==> config.mk <==
export PLATFORM = asap7
export DESIGN_NAME = cpu_sequencer
export DESIGN_NICKNAME = d
export VERILOG_FILES = /design/src/rtl/cpu_pkg.sv /design/src/rtl/regfile_4x8.sv /design/src/rtl/cpu_sequencer.sv
export SDC_FILE = /design/constraint.sdc
export NUM_CORES = 1
export LEC_CHECK = 0
export BUFFER_PORTS_ARGS = -buffer_cell BUFx2_ASAP7_75t_R
export CAP_MARGIN = 20
export CORE_UTILIZATION = 41
export CORNER = TC
export CTS_CLUSTER_DIAMETER = 25
export CTS_CLUSTER_SIZE = 25
export DETAILED_ROUTE_END_ITERATION = 6
export GPL_TIMING_DRIVEN = 0
export PLACE_DENSITY = 0.6
export SETUP_SLACK_MARGIN = 2.0
export SKIP_LAST_GASP = 1
export SYNTH_ARGS = -nofsm -noshare
export SYNTH_HDL_FRONTEND = slang
export SYNTH_SLANG_ARGS = --single-unit
==> constraint.sdc <==
# times in ps, capacitances in fF
create_clock -name clk -period 267 [get_ports clk]
set_clock_uncertainty 15 [all_clocks]
set_input_delay 80.1 -clock clk [delete_from_list [all_inputs] [get_ports clk]]
set_output_delay 80.1 -clock clk [all_outputs]
set_load 1 [all_outputs]
==> src/rtl/cpu_pkg.sv <==
// Package: cpu_pkg
// Purpose: shared definitions for the hiddenCPU sequencer slice.
//   - ALU opcode constants and the LDI mode encoding
//   - instruction field bit positions
//   - sequencer state encoding
//   - decode helper that recognises the two-byte LDI instruction
package cpu_pkg;

  // ALU opcodes carried in instruction bits [7:6]
  localparam logic [1:0] OP_ADD = 2'd0;
  localparam logic [1:0] OP_SUB = 2'd1;
  localparam logic [1:0] OP_XOR = 2'd2;
  localparam logic [1:0] OP_MOV = 2'd3;

  // Mode value that turns OP_MOV into a load-immediate
  localparam logic [1:0] MODE_LDI = 2'b11;

  // Instruction field bit positions
  localparam int OPC_HI  = 7;
  localparam int OPC_LO  = 6;
  localparam int RD_HI   = 5;
  localparam int RD_LO   = 4;
  localparam int RS_HI   = 3;
  localparam int RS_LO   = 2;
  localparam int MODE_HI = 1;
  localparam int MODE_LO = 0;

  // Sequencer states
  typedef enum logic [2:0] {
    ST_FETCH     = 3'd0,
    ST_FETCH_IMM = 3'd1,
    ST_DECODE    = 3'd2,
    ST_EXECUTE   = 3'd3,
    ST_WRITEBACK = 3'd4
  } state_t;

  // True when the instruction byte is LDI (a second, immediate byte follows)
  function automatic logic is_ldi(input logic [7:0] instr);
    return (instr[OPC_HI:OPC_LO] == OP_MOV) && (instr[MODE_HI:MODE_LO] == MODE_LDI);
  endfunction

endpackage

==> src/rtl/regfile_4x8.sv <==
// Module: regfile_4x8
// Purpose: four 8-bit architectural registers.
// Ports:
//   clk, rst      - clock, synchronous active-high reset (all entries -> REG_RST)
//   ra0, ra1      - read addresses; rd0, rd1 are combinational read data
//   we, wa, wd    - synchronous write enable / address / data
module regfile_4x8 #(
  parameter logic [7:0] REG_RST = 8'h00
) (
  input  logic       clk,
  input  logic       rst,
  input  logic [1:0] ra0,
  input  logic [1:0] ra1,
  output logic [7:0] rd0,
  output logic [7:0] rd1,
  input  logic       we,
  input  logic [1:0] wa,
  input  logic [7:0] wd
);

  logic [7:0] regs_r [4];

  // Register storage: reset all entries, otherwise single write port
  always_ff @(posedge clk) begin
    if (rst) begin
      for (int i = 0; i < 4; i++) begin
        regs_r[i] <= REG_RST;
      end
    end else if (we) begin
      regs_r[wa] <= wd;
    end
  end

  assign rd0 = regs_r[ra0];
  assign rd1 = regs_r[ra1];

endmodule

==> src/rtl/cpu_sequencer.sv <==
// Module: cpu_sequencer
// Purpose: fetch / decode / writeback control stage of the hiddenCPU. Fetches
//   instruction bytes over a valid/ready interface, owns the register file and
//   the program counter, drives the external ALU from registered operands and
//   commits the registered ALU result, flags, branches and toggle.
// Ports:
//   clk, rst                    - clock, synchronous active-high reset
//   instr_in/instr_valid/instr_ready - instruction byte handshake
//   pc                          - address of the next byte to fetch
//   alu_opcode/alu_addrs/alu_d0/alu_d1 - ALU drive (held stable between uses)
//   alu_dout/alu_carry/alu_borrow      - ALU result and arithmetic flags
//   alu_bcf/alu_bbf/alu_buc/alu_toggle - ALU branch and toggle requests
//   carry_flag/borrow_flag      - architectural flags
//   toggle_out                  - toggle flip-flop
//   busy                        - high whenever the sequencer is not in FETCH
module cpu_sequencer
  import cpu_pkg::*;
#(
  parameter int         PC_W    = 8,
  parameter logic [7:0] REG_RST = 8'h00
) (
  input  logic            clk,
  input  logic            rst,
  input  logic [7:0]      instr_in,
  input  logic            instr_valid,
  output logic            instr_ready,
  output logic [PC_W-1:0] pc,
  output logic [1:0]      alu_opcode,
  output logic [3:0]      alu_addrs,
  output logic [7:0]      alu_d0,
  output logic [7:0]      alu_d1,
  input  logic [7:0]      alu_dout,
  input  logic            alu_carry,
  input  logic            alu_borrow,
  input  logic            alu_bcf,
  input  logic            alu_bbf,
  input  logic            alu_buc,
  input  logic            alu_toggle,
  output logic            carry_flag,
  output logic            borrow_flag,
  output logic            toggle_out,
  output logic            busy
);

  state_t state_r;
  state_t state_next_s;

  logic [PC_W-1:0] pc_r;
  logic [7:0]      instr_r;
  logic [7:0]      imm_r;
  logic [7:0]      op0_r;
  logic [7:0]      op1_r;
  logic [7:0]      res_r;
  logic            alu_carry_r;
  logic            alu_borrow_r;
  logic            bcf_r;
  logic            bbf_r;
  logic            buc_r;
  logic            tog_r;
  logic            carry_flag_r;
  logic            borrow_flag_r;
  logic            toggle_r;

  logic            ready_s;
  logic            busy_s;
  logic            rf_we_s;
  logic            hs_s;
  logic            take_s;
  logic [7:0]      rf_rd0_s;
  logic [7:0]      rf_rd1_s;
  logic [PC_W-1:0] pc_one_s;
  logic [PC_W-1:0] pc_target_s;
  logic [PC_W+7:0] res_ext_s;

  assign pc_one_s = {{(PC_W-1){1'b0}}, 1'b1};

  // Branch target is the low PC_W bits of the zero-extended result
  assign res_ext_s   = {{PC_W{1'b0}}, res_r};
  assign pc_target_s = res_ext_s[PC_W-1:0];

  // Flags are the values before this instruction's own flag update
  assign take_s = buc_r | (bcf_r & carry_flag_r) | (bbf_r & borrow_flag_r);

  assign hs_s = instr_valid & ready_s;

  regfile_4x8 #(
    .REG_RST (REG_RST)
  ) u_rf (
    .clk (clk),
    .rst (rst),
    .ra0 (instr_r[RD_HI:RD_LO]),
    .ra1 (instr_r[RS_HI:RS_LO]),
    .rd0 (rf_rd0_s),
    .rd1 (rf_rd1_s),
    .we  (rf_we_s),
    .wa  (instr_r[RD_HI:RD_LO]),
    .wd  (res_r)
  );

  // State register
  always_ff @(posedge clk) begin
    if (rst) begin
      state_r <= ST_FETCH;
    end else begin
      state_r <= state_next_s;
    end
  end

  // Next-state logic
  always_comb begin
    state_next_s = state_r;
    case (state_r)
      ST_FETCH: begin
        if (hs_s) begin
          state_next_s = is_ldi(instr_in) ? ST_FETCH_IMM : ST_DECODE;
        end else begin
          state_next_s = ST_FETCH;
        end
      end
      ST_FETCH_IMM: begin
        if (hs_s) begin
          state_next_s = ST_DECODE;
        end else begin
          state_next_s = ST_FETCH_IMM;
        end
      end
      ST_DECODE:    state_next_s = ST_EXECUTE;
      ST_EXECUTE:   state_next_s = ST_WRITEBACK;
      ST_WRITEBACK: state_next_s = ST_FETCH;
      default:      state_next_s = ST_FETCH;
    endcase
  end

  // State-decoded outputs: handshake ready, busy, register write enable
  always_comb begin
    ready_s = 1'b0;
    busy_s  = 1'b1;
    rf_we_s = 1'b0;
    case (state_r)
      ST_FETCH: begin
        ready_s = 1'b1;
        busy_s  = 1'b0;
      end
      ST_FETCH_IMM: begin
        ready_s = 1'b1;
      end
      ST_WRITEBACK: begin
        // A taken branch or a toggle suppresses the register write
        rf_we_s = ~take_s & ~tog_r;
      end
      default: begin
        ready_s = 1'b0;
      end
    endcase
  end

  // Datapath: fetch latches, operand latches, ALU capture, commit
  always_ff @(posedge clk) begin
    if (rst) begin
      pc_r          <= '0;
      instr_r       <= 8'h00;
      imm_r         <= 8'h00;
      op0_r         <= 8'h00;
      op1_r         <= 8'h00;
      res_r         <= 8'h00;
      alu_carry_r   <= 1'b0;
      alu_borrow_r  <= 1'b0;
      bcf_r         <= 1'b0;
      bbf_r         <= 1'b0;
      buc_r         <= 1'b0;
      tog_r         <= 1'b0;
      carry_flag_r  <= 1'b0;
      borrow_flag_r <= 1'b0;
      toggle_r      <= 1'b0;
    end else begin
      case (state_r)
        ST_FETCH: begin
          if (hs_s) begin
            instr_r <= instr_in;
            pc_r    <= pc_r + pc_one_s;
          end
        end
        ST_FETCH_IMM: begin
          if (hs_s) begin
            imm_r <= instr_in;
            pc_r  <= pc_r + pc_one_s;
          end
        end
        ST_DECODE: begin
          // MOV/branch sources its value from rs; LDI from the immediate
          if (is_ldi(instr_r)) begin
            op0_r <= imm_r;
          end else if (instr_r[OPC_HI:OPC_LO] == OP_MOV) begin
            op0_r <= rf_rd1_s;
          end else begin
            op0_r <= rf_rd0_s;
          end
          op1_r <= rf_rd1_s;
        end
        ST_EXECUTE: begin
          res_r        <= alu_dout;
          alu_carry_r  <= alu_carry;
          alu_borrow_r <= alu_borrow;
          bcf_r        <= alu_bcf;
          bbf_r        <= alu_bbf;
          buc_r        <= alu_buc;
          tog_r        <= alu_toggle;
        end
        ST_WRITEBACK: begin
          if (take_s) begin
            pc_r <= pc_target_s;
          end else if (tog_r) begin
            toggle_r <= ~toggle_r;
          end
          case (instr_r[OPC_HI:OPC_LO])
            OP_ADD:  carry_flag_r  <= alu_carry_r;
            OP_SUB:  borrow_flag_r <= alu_borrow_r;
            default: begin
            end
          endcase
        end
        default: begin
        end
      endcase
    end
  end

  // Ready is forced low while reset is asserted
  assign instr_ready = ready_s & ~rst;
  assign busy        = busy_s;
  assign pc          = pc_r;
  assign alu_opcode  = instr_r[OPC_HI:OPC_LO];
  assign alu_addrs   = instr_r[RD_HI:RS_LO];
  assign alu_d0      = op0_r;
  assign alu_d1      = op1_r;
  assign carry_flag  = carry_flag_r;
  assign borrow_flag = borrow_flag_r;
  assign toggle_out  = toggle_r;

endmodule

Word level (Yosys, flattened, before mapping):

Memory sizes are Yosys's and may differ from the RTL's. A register that Yosys moved wholly into a read port is not among the register bits.
Index checks and enable logic that the tools add are counted.

* bits in registers: 60
* output and inout port bits: 35
* bits in writable memories: 32
* word-level logic and storage cells: 77
* memories kept: 1
* input port bits: 25

* equal/unequal tests: 11
* reduce and logical (&&, ||, !) cells: 13
* add/sub/neg operators: 1
* multiplexer cells: 24
* bitwise logic cells: 11

Memory list
* u_rf.regs_r: words 4, bits a word 8, read ports 2, clocked after memory_dff 2, wr ports 4, line regfile_4x8.sv:21 `logic [7:0] regs_r [4];`

Operator list (number)
* $mux W8: 5
* $mux W2: 8
* $pmux W8 S2: 1
* $pmux W3 S4: 1
* $mux W1: 9
* $add A8 B1 Y8 const B: 1
* $eq A2 B2 Y1 const B: 4
* $reduce_and A2 Y1: 4
* $reduce_or A8 Y1: 1
* $eq A3 B2 Y1 const B: 2
* $reduce_and A3 Y1: 2
* $and A1 B1 Y1: 5
* $not A1 Y1: 4
* $eq A3 B1 Y1 const B: 1
* $eq A3 B3 Y1 const B: 1
* $logic_not A3 Y1: 1
* $eq A2 B1 Y1 const B: 1
* $logic_and A1 B1 Y1: 2
* $logic_not A2 Y1: 1
* $ne A2 B1 Y1 const B: 1
* $ne A2 B2 Y1 const B: 1
* $or A1 B1 Y1: 2
* $reduce_bool A2 Y1: 1
* $reduce_or A2 Y1: 1

Logic depth before layout (Yosys ltp):

Gate-level depths: netlist of the first run.

* word-level depth: 11
* mapped depth: 7
* mapped depth without buffers: 4

By module:

From an unflattened synthesis of the first run, not the netlist that was laid out.

* cells, all modules: 606
* area total of the unflattened synthesis: 75.306 µm²

Modules (own cells, without submodules)
* cpu_sequencer: times used 1, seq. area each 17.496 µm², area an instance 43.653 µm², cells an instance 342
* regfile_4x8: times used 1, seq. area each 9.331 µm², area an instance 31.653 µm², cells an instance 264

Worst setup path before layout of the first run:

Ideal clock, no wire load.

* kind: input -> register
* start: input rst
* end: memory u_rf.regs_r[0][5]
* required time: 232.7 ps
* stages: 6
* setup time: 19.3 ps
* arrival: 255.1 ps
* buffers on the path: 2
* slack: -22.5 ps
* path through: BUFx2 > INVx1 > AND5x2 > BUFx3 > AND3x1 > AO21x2

RTL lines
* from (decl): line cpu_sequencer.sv:23 `input logic rst,`
* to (decl): line regfile_4x8.sv:21

==> results.md, run 1 <==
* Status: finished, violations left
* Failing checks: setup timing
* Top cell type's share of synthesized area at 0.383
* Fin. max-slew vios at 0
* Area Growth Syn to Fin at 20.6%
* Routed len/inst at 2.09 um
* IO Port Bufs at 58
* Internal power at about 690 uW
* Cell count after synthesis at 569
* Worst Tran Pin Value at 75.4 ps
* Number of global-route vias before repair at between 4,000 and 5,000
* CTS Sinks at 96
* Endpoint class of the critical path: flop
* Remaining DRCs at 0
* Synthesized area at around 73 um^2
* Syn Area/Cell at 0.129 um^2
* Shortest period the worst path allows at 288 ps
* M3 Use GR at 0.170
* Remaining antenna violation count at 0
* Fin Hold WS at 26.5 ps
* Die area at 236 um^2
* Placed Cells at 725
* DRT iter0 DRCs at about 110
* Final Cycle Share at 1.08
* Max FO, Critical Path at 9
* Number of hold violations in the final report at 0
* Main synth FF type: DFFHQNx1
* Final nets at 696
* Max Cap Viol at 0
* Final-layout fill cell count at 928
* Wl on M2 at between 600 and 700 um
* M2 Use GR at 0.191
* Vias/cell at 6.91
* Grt total ovfl at 0
* Most common cell in the netlist: DFFHQNx1
* CTS tree: built
* Row count at 49
* Peak Freq at 3.47 GHz
* Ports at 60
* Grt peak-use layer: M2
* Pwr/cell area at 10,800 mW/mm^2
* Chip height at 15.4 um
* Vias at around 5,400
* Ratio of cells with drive above 1 in the final layout at 0.456
* Biggest area consumer among synthesized cells: DFFHQNx1
* Yosys cell types at 32
* Sequential cell area at 28.0 um^2
* H-Tree Level Count at 3
* Switching Power at approximately 270 uW
* Register bit count reported by yosys at 96
* Final worst setup slack at -21.3 ps
* Synth warn at 1
* Switching part of the total at 0.281
* Worst Hold Class: in2reg
* CTS Hold Bufs at 0
* Final core utilization at 0.502
* Starting density of the core at 0.416
* Register area share after synthesis at 0.383
* Arrival time at the worst endpoint at approximately 330 ps
* Combinational Power Share at 0.240
* Ys async rst share at 0
* VDD IR max at 3.34 mV
* Clock power share at 0.264
* Tot GR Track Use at 0.0842
* RSZ-0062 raised after global routing: true
* First-pass GRT wire length at between 2 and 2.5 mm
* Syn_nets at 594
* M3 routed WL at between 800 and 900 um
* Die width at 15.4 um
* Critical Path RT at just over 300 ps
* Final setup fails at just under 70
* Clock Tree Buf Depth at 2
* Total CTS buffers at 9
* Clock Pin Slew Worst Setup and Hold Paths at roughly 28 ps
* Hpwl dp at 1.22 mm
* GR Util M4 at 0.0295
* Inserted Diodes at 0
* GP Congestion at between 0.5 and 0.6
* Clock Root Buffer: BUFx4
* Drt pass-1 iters at 4
* Total negative slack at -698 ps
* Power share of the sequential group at 0.496
* Wirelength, routed at roughly 1.6 mm
* Largest net degree at the start of global routing at 17
* Area contributors post-synth: DFFHQNx1 (38%), OA211x2 (10%), NAND2x1 (9.7%), OA31x2 (5.1%), INVx1 (4.1%)
* Non-Filler Instances at 774
* WS Path Type: reg2reg
* Core ar. at 176 um^2
* Synth top cells by count: DFFHQNx1 (96), NAND2x1 (81), INVx1 (68)
* Leakage at 0.0882 uW
* Skew-Pair Late Insertion Delay at 67 ps
* Relative slew slack at 0.764
* M4 Routed Length at 123 um
* Startpoint types: flop
* Area of the multi-input gates at around 39 um^2
[routing by layer]
layer,share of wire,up-vias
M7,0,-
M6,0,0
M5,0.021,0
M4,0.076,38
M3,0.50,263
M2,0.41,2904
M1,-,2146
[final timing paths]
kind | start | endpoint | slack (ps) | cells past startpoint
worst min-delay path | alu_bbf | bbf_r | 26 | 2
worst max register to register | state_r[2] | u_rf.regs_r[0][3] | -21 | 7
worst max-delay path | state_r[2] | u_rf.regs_r[0][3] | -21 | 7
worst min register to register | u_rf.regs_r[3][5] | u_rf.regs_r[3][5] | 40 | 1
[layout make-up]
class | count | share of cell area
Clock inverter | 1 | 0.000826
Clock buffer | 15 | 0.0193
Inverter | 68 | 0.0350
Sequential cell | 96 | 0.317
Timing Repair Buffer | 103 | 0.104
Buffer | 38 | 0.0458
Multi-Input combinational cell | 355 | 0.446
Tap cell | 98 | 0.0324
[stage by stage]
stage / power (uW) / area (um^2) / setup WS [ps]
5_1_grt: 985 / 88.3 / -28.1
3_5_place_dp: 683 / 80.4 / -31.6
3_3_place_gp: 682 / 80.4 / -30.7
4_1_cts: 934 / 84.4 / -30.7
6_report: 957 / 88.3 / -21.3
2_1_floorplan: 640 / 73.3 / 3.02
[power by group through the flow]
stage | clock (uW) | combinational [uW] | sequential (uW)
final | 253 | 230 | 474
after global routing | 269 | 241 | 476
after CTS | 255 | 206 | 473
after detailed placement | 0 | 190 | 493
after global placement | 0 | 189 | 493
after floorplan | 0 | 150 | 490
[cell usage in the layout, fill, tap and decap left out, types with 3 or more instances in the layout]
cell and instances:
BUFx4f 3, NAND2x2 15, DFFHQNx1 96, AND5x1 3, OR3x1 14, OR2x2 23
OAI22x1 7, AOI21x1 18, INVx2 4, BUFx4 10, AO32x1 4, AND2x2 5
OA21x2 12, BUFx2 69, NOR2x1 15, OAI21x1 21, AO21x1 32, BUFx6f 16
BUFx12f 5, INVx1 63, OA31x2 17, NAND2x1 66, OA211x2 65, BUFx3 51
AND3x1 17
[worst max-delay path, cell delays in order, from the launching register on]
cell      delay [ps]
DFFHQNx1          62
BUFx3             26
BUFx6f            21
INVx5             12
AND5x2            61
BUFx3             32
AND3x1            25
AO21x1            16
[timing repair]
item                                    CTS  global route
pin swaps                                 3            20
endpoints found under the setup margin   74           101
cloned                                    2             4
gates resized for setup                  28            54
setup buffers                            21            18
[cells by family after synthesis]
| family | after synthesis | share of synthesized area |
|---|---|---|
| xor+xnor | 1 | 0.00219 |
| flops | 96 | 0.383 |
| buf+inv | 118 | 0.0954 |
| simple gates | 170 | 0.211 |
| compound gates | 184 | 0.309 |
[registers in the layout, summed over array words and instances, names as in the netlist, 3 cells and up, named ones only]
register / cells
u_rf.regs_r: 32
imm_r: 8
pc_target_s: 8
alu_d1: 8
pc: 8
state_r: 3
alu_d0: 8
instr_r: 8
(Power assumes the default switching activity.)
==> run 2: changes to the inputs <==
- MAX_ROUTING_LAYER: default -> M5
==> results.md, run 2 (same netlist as run 1, synthesis figures left out) <==
* VDD IR max at 3.34 mV (about the same)
* Status: finished, violations left
* DRT iter0 DRCs at 129 (+21%)
* Fin Hold WS at 26.1 ps (-0.330 ps)
* H-Tree Level Count at 3 (unchanged)
* Peak Freq at 3.46 GHz (-0.19%)
* Final setup fails at 72 (+4.3%)
* Area Growth Syn to Fin at 20.7% (about the same)
* Total negative slack at -774 ps (-75.3 ps)
* Grt total ovfl at 0 (unchanged)
* Failing checks: setup timing
* Switching part of the total at 0.281 (about the same)
* Die area at 236 um^2 (unchanged)
* Die width at 15.4 um (unchanged)
* Ports at 60 (unchanged)
* Wirelength, routed at 1.62 mm (-0.25%)
* Row count at 49 (unchanged)
* CTS tree: built
* Final nets at 696 (unchanged)
* Final worst setup slack at -21.8 ps (-0.545 ps)
* WS Path Type: reg2reg
* Clock Root Buffer: BUFx4
* Remaining antenna violation count at 0 (unchanged)
* Vias/cell at 6.89 (-0.32%)
* Total CTS buffers at 9 (unchanged)
* Clock Tree Buf Depth at 2 (unchanged)
* Routed len/inst at 2.09 um (-0.25%)
* Max Cap Viol at 0 (unchanged)
* Shortest period the worst path allows at 289 ps (+0.545 ps)
* Hpwl dp at 1.22 mm (unchanged)
* Most frequent cells in the layout: DFFHQNx1 (96), BUFx2 (69), NAND2x1 (66), OA211x2 (65), INVx1 (63)
* RSZ-0062 raised after global routing: true
* Reg2reg setup slack at -22 ps (about the same)
* Clock Pin Slew Worst Setup and Hold Paths at 28 ps (about the same)
* M4 Routed Length at 98 um (-20%)
* Max reg flops at 32 (unchanged)
* Relative slew slack at 0.763 (-0.00136)
* Starting density of the core at 0.416 (unchanged)
* Endpoint class of the critical path: flop
* Core ar. at 176 um^2 (unchanged)
* Drt pass-1 iters at 3 (-1)
* Fin. max-slew vios at 0 (unchanged)
* M3 routed WL at 800 um (-0.37%)
* IO Port Bufs at 58 (unchanged)
* Final Cycle Share at 1.08 (+0.00204)
* Pre-CTS setup slack at -31.7 ps (-0.0522 ps)
* Ratio of cells with drive above 1 in the final layout at 0.456 (unchanged)
* Combinational Power Share at 0.241 (about the same)
* GP Congestion at 0.576 (+5.6%)
* Commonest non-fill, non-tap cell in the layout: DFFHQNx1
* Vias at 5,334 (-0.32%)
* Worst Hold Class: in2reg
* Tot GR Track Use at 0.109 (+0.0252)
* Number of hold violations in the final report at 0 (unchanged)
* Largest net degree at the start of global routing at 17 (unchanged)
* Leakage at 0.0884 uW (+0.18%)
* Chip height at 15.4 um (unchanged)
* Max FO, Critical Path at 9 (unchanged)
* Remaining DRCs at 0 (unchanged)
* Inserted Diodes at 0 (unchanged)
* Number of global-route vias before repair at 4,841 (+0.041%)
* Pwr/cell area at 10,800 mW/mm^2 (about the same)
* Clock power share at 0.264 (about the same)
* Largest Register: u_rf.regs_r
* Internal power at 688 uW (about the same)
* Worst Tran Pin Value at 75.8 ps (+0.435 ps)
* Switching Power at 269 uW (about the same)
* Skew-Pair Late Insertion Delay at 67 ps (about the same)
* Startpoint types: flop
* Wl on M2 at 684 um (+3.6%)
* Power share of the sequential group at 0.495 (about the same)
* Arrival time at the worst endpoint at 328 ps (about the same)
* First-pass GRT wire length at 2.47 mm (-0.20%)
* Critical Path RT at 306 ps (about the same)
* CTS Sinks at 96 (unchanged)
[run 2: area by class of cell]
| cell class | instances | area, um^2 |
|---|---|---|
| multi-input combinational | 355 | 39.3 |
| fill | 929 | 87.4 |
| buffer | 37 | 4.02 |
| inverter | 68 | 3.09 |
| sequential | 96 | 28.0 |
| clock buffer | 15 | 1.71 |
| timing repair buffer | 104 | 9.24 |
| tap | 98 | 2.86 |
| clock inverter | 1 | 0.0729 |
[run 2: worst max-delay path, cell delays in order, from the launching register on]
cell and delay, ps:
DFFHQNx1 63, BUFx3 26, BUFx6f 21, INVx5 12, AND5x2 61, BUFx3 32
AND3x1 25, AO21x1 16
[run 2: final timing paths]
check / start / to / cells after the start
worst min register to register: u_rf.regs_r[3][5] / u_rf.regs_r[3][5] / 1
worst min-delay path: alu_dout[6] / pc_target_s[6] / 2
worst max register to register: state_r[2] / u_rf.regs_r[1][3] / 7
worst max-delay path: state_r[2] / u_rf.regs_r[1][3] / 7
[run 2: per-stage QoR]
stage | util | total power [uW] | cell area (um^2) | instances
2_1_floorplan | - | 640 | 73.3 | 569
3_3_place_gp | 0.457 | 682 | 80.4 | 725
3_5_place_dp | 0.457 | 683 | 80.4 | 725
4_1_cts | 0.480 | 934 | 84.4 | 755
5_1_grt | 0.503 | 985 | 88.3 | 774
6_report | 0.503 | 957 | 88.3 | 774
[run 2: power groups by stage]
stage	Clock [uW]	Sequential [uW]	Combinational, uW
floorplan	0	490	150
global placement	0	493	189
finish	252	474	231
global route	269	475	241
detailed placement	0	493	190
CTS	255	473	206
[run 2: per-layer routing]
layer | part of all wire | up-vias | global-route usage
M1 | - | 2146 | -
M2 | 0.42 | 2899 | 0.194
M3 | 0.49 | 252 | 0.171
M4 | 0.061 | 37 | 0.0250
M5 | 0.020 | 0 | 0.0182
M6 | 0 | 0 | -
M7 | 0 | - | -
[run 2: what timing repair did]
item                       4_1_cts  5_1_grt
setup endpoints to repair       74      100
gates cloned                     2        4
gates resized for setup         28       55
hold buffers                     0        0
setup buffers                   21       19
pin swaps                        3       20
==> run 3: changes to the inputs <==
--- a/config.mk
+++ b/config.mk
@@ -8,5 +8,5 @@
 export BUFFER_PORTS_ARGS = -buffer_cell BUFx2_ASAP7_75t_R
 export CAP_MARGIN = 20
-export CORE_UTILIZATION = 41
+export CORE_UTILIZATION = 44
 export CORNER = TC
 export CTS_CLUSTER_DIAMETER = 25
@@ -15,5 +15,5 @@
 export GPL_TIMING_DRIVEN = 0
 export MAX_ROUTING_LAYER = M5
-export PLACE_DENSITY = 0.6
+export PLACE_DENSITY = 0.64
 export SETUP_SLACK_MARGIN = 2.0
 export SKIP_LAST_GASP = 1
==> constraint.sdc (replaced) <==
# times in ps, capacitances in fF
create_clock -name clk -period 267 [get_ports clk]
set_clock_uncertainty 15 [all_clocks]
set_input_delay 13.35 -clock clk [delete_from_list [all_inputs] [get_ports clk]]
set_output_delay 13.35 -clock clk [all_outputs]
set_load 1 [all_outputs]
==> results.md, run 3 (same netlist as run 1, synthesis figures left out) <==
* Status: finished, final reports clean
* Max reg flops at 32 (unchanged)
* Max Cap Viol at 0 (unchanged)
* Remaining antenna violation count at 0 (unchanged)
* Fin. max-slew vios at 0 (unchanged)
* Inserted Diodes at 0 (unchanged)
* Reg2reg end: imm_r[4]
* WS Path Type: reg2reg
* Leakage at 0.0847 uW (-4.2%)
* Number of hold violations in the final report at 0 (unchanged)
* Ratio of cells with drive above 1 in the final layout at 0.469 (+0.0133)
* Worst Hold Class: in2reg
* Tot GR Track Use at 0.116 (+0.00708)
* Pwr/cell area at 10,800 mW/mm^2 (-0.55%)
* H-Tree Level Count at 3 (unchanged)
* Grt total ovfl at 0 (unchanged)
* Vias at 5,437 (+1.9%)
* Area of the multi-input gates at 38.7 um^2 (-1.7%)
* Reg2reg setup slack at 7 ps (+29 ps)
* Worst Tran Pin Value at 93.5 ps (+17.7 ps)
* Relative slew slack at 0.708 (-0.0553)
* Largest Register: u_rf.regs_r
* Most frequent cells in the layout: BUFx2 (156), DFFHQNx1 (96), NAND2x1 (78), INVx1 (67), OA211x2 (65)
* Final setup fails at 0 (-100%)
* Total CTS buffers at 9 (unchanged)
* Drt pass-1 iters at 4 (+1)
* Chip height at 14.9 um (-3.0%)
* Remaining DRCs at 0 (unchanged)
* Hold-critical path endpoint: state_r[1]
* Core ar. at 163 um^2 (-7.2%)
* Endpoint class of the critical path: flop
* Sequential cell area at 28.0 um^2 (unchanged)
* CTS Sinks at 96 (unchanged)
* First-pass GRT wire length at 2.59 mm (+4.7%)
* Die width at 14.9 um (-3.0%)
* Pre-CTS setup slack at -14.8 ps (+16.8 ps)
* Routed len/inst at 1.93 um (-7.5%)
* IO Port Bufs at 58 (unchanged)
* Startpoint types: flop
* Post-route cell area at 89.3 um^2 (+1.1%)
* Die area at 222 um^2 (-5.9%)
* Max FO, Critical Path at 10 (+1)
* Number of global-route vias before repair at 5,278 (+9.0%)
* Shortest period the worst path allows at 260 ps (-28.9 ps)
* Arrival time at the worst endpoint at 309 ps (-19 ps)
* Critical Path RT at 316 ps (+10 ps)
* Ports at 60 (unchanged)
* Vias/cell at 6.64 (-3.7%)
* Final-layout fill cell count at 844 (-9.1%)
* Peak Freq at 3.85 GHz (+11%)
* Buf/Inv on CP at 3 (-1)
* Hpwl dp at 1.19 mm (-2.4%)
* Skew-Pair Late Insertion Delay at 67 ps (about the same)
* Clock Root Buffer: BUFx4
* CTS tree: built
* VDD IR max at 3.55 mV (+6.2%)
* Slowest-stage cell, CP: DFFHQNx1
* Worst-path cell chain: BUFx6f, NAND3x2, OR2x2, BUFx3, BUFx3, NAND2x1, OA211x2
* Starting density of the core at 0.449 (+0.0323)
* GP Congestion at 0.614 (+6.5%)
* Final worst setup slack at 7.11 ps (+28.9 ps)
* Clock Pin Slew Worst Setup and Hold Paths at 29 ps (about the same)
* Final core utilization at 0.547 (+0.0448)
* Reg2Reg Depth at 7 (unchanged)
* Min-Delay Path Depth at 5 (+3)
* Clock Tree Buf Depth at 2 (unchanged)
* CP max stage delay at 57 ps (-6 ps)
* Final nets at 746 (+7.2%)
* Worst reg2reg startpoint: state_r[2]
* DP Area at 80.1 um^2 (-0.25%)
* Wirelength, routed at 1.58 mm (-2.1%)
* Row count at 47 (-4.1%)
* Commonest non-fill, non-tap cell in the layout: BUFx2
* Delay-heaviest family, CP: buffers and inverters
* RSZ-0062 raised after global routing: true
* Largest net degree at the start of global routing at 16 (-1)
* Most common cell on crit path: BUFx3
* Worst Hold Launch: instr_valid
* Tot Pwr at 962 uW (+0.51%)
* DRT iter0 DRCs at 99 (-23%)
* Area Growth Syn to Fin at 22.0%
* Final Cycle Share at 0.973 (-0.108)
-- run 3: cell count changes in the layout (fill, tap and decap cells not counted), moves of 5 or more --
cell,delta
BUFx2,+87
BUFx3,-25
NAND2x1,+12
NAND2x2,-12
BUFx6f,-9
BUFx12f,-5
-- run 3: power by group --
part	total [uW]	switching, uW	internal [uW]
logic	220	109	111
clock network	269	143	126
registers	473	18.1	455
-- run 3: repair_timing --
item / CTS / global route
cloned: 0 / 1
endpoints found under the hold margin: 41 / 0
setup buffers: 11 / 4
setup endpoints to repair: 70 / 58
pin swaps: 1 / 2
hold buffers: 69 / 0
resized for setup: 13 / 12
-- run 3: cell type report --
| cell class | instances | share of cell area |
|---|---|---|
| plain buffers | 48 | 0.0472 |
| clock buffers | 12 | 0.0188 |
| clock inverters | 3 | 0.00278 |
| inverters | 68 | 0.0335 |
| multi-input cells | 355 | 0.433 |
| flip-flops and latches | 96 | 0.314 |
| well taps | 94 | 0.0307 |
| repair buffers | 143 | 0.120 |
-- run 3: per-layer routing --
metal | up-vias | GRT usage | wire (um)
M5 | 0 | 0.0205 | 32
M7 | - | - | 0
M1 | 2245 | - | -
M2 | 2930 | 0.197 | 652
M6 | 0 | - | 0
M4 | 28 | 0.0301 | 105
M3 | 234 | 0.186 | 792
-- run 3: stage by stage --
step	TNS [ps]	std cells	hold slack, ps
finish	0	819	5.33
global route	-0.0662	819	3.20
CTS	-51.2	816	2.11
detailed placement	-219	721	34.3
global placement	-215	721	34.1
floorplan	0	569	17.8
-- run 3: tightest hold or removal path: cells and delay by family --
family	cells	cell delay (ps)
and+or+nand+nor	2	41
buffers and inverters	2	37
AOI/OAI and AO/OA	1	11
-- run 3: worst max-delay path by stage --
| stage | depth (start not counted) | to | slack (ps) | start |
|---|---|---|---|---|
| after floorplan | 6 | u_rf.regs_r[0][5] | 5 | state_r[1] |
| after global placement | 6 | alu_d0[5] | -14 | instr_r[6] |
| after detailed placement | 6 | alu_d0[5] | -15 | instr_r[6] |
| after CTS | 5 | instr_ready | -7 | state_r[1] |
| after global routing | 7 | imm_r[5] | -0.05 | state_r[2] |
| final | 7 | imm_r[4] | 7 | state_r[2] |
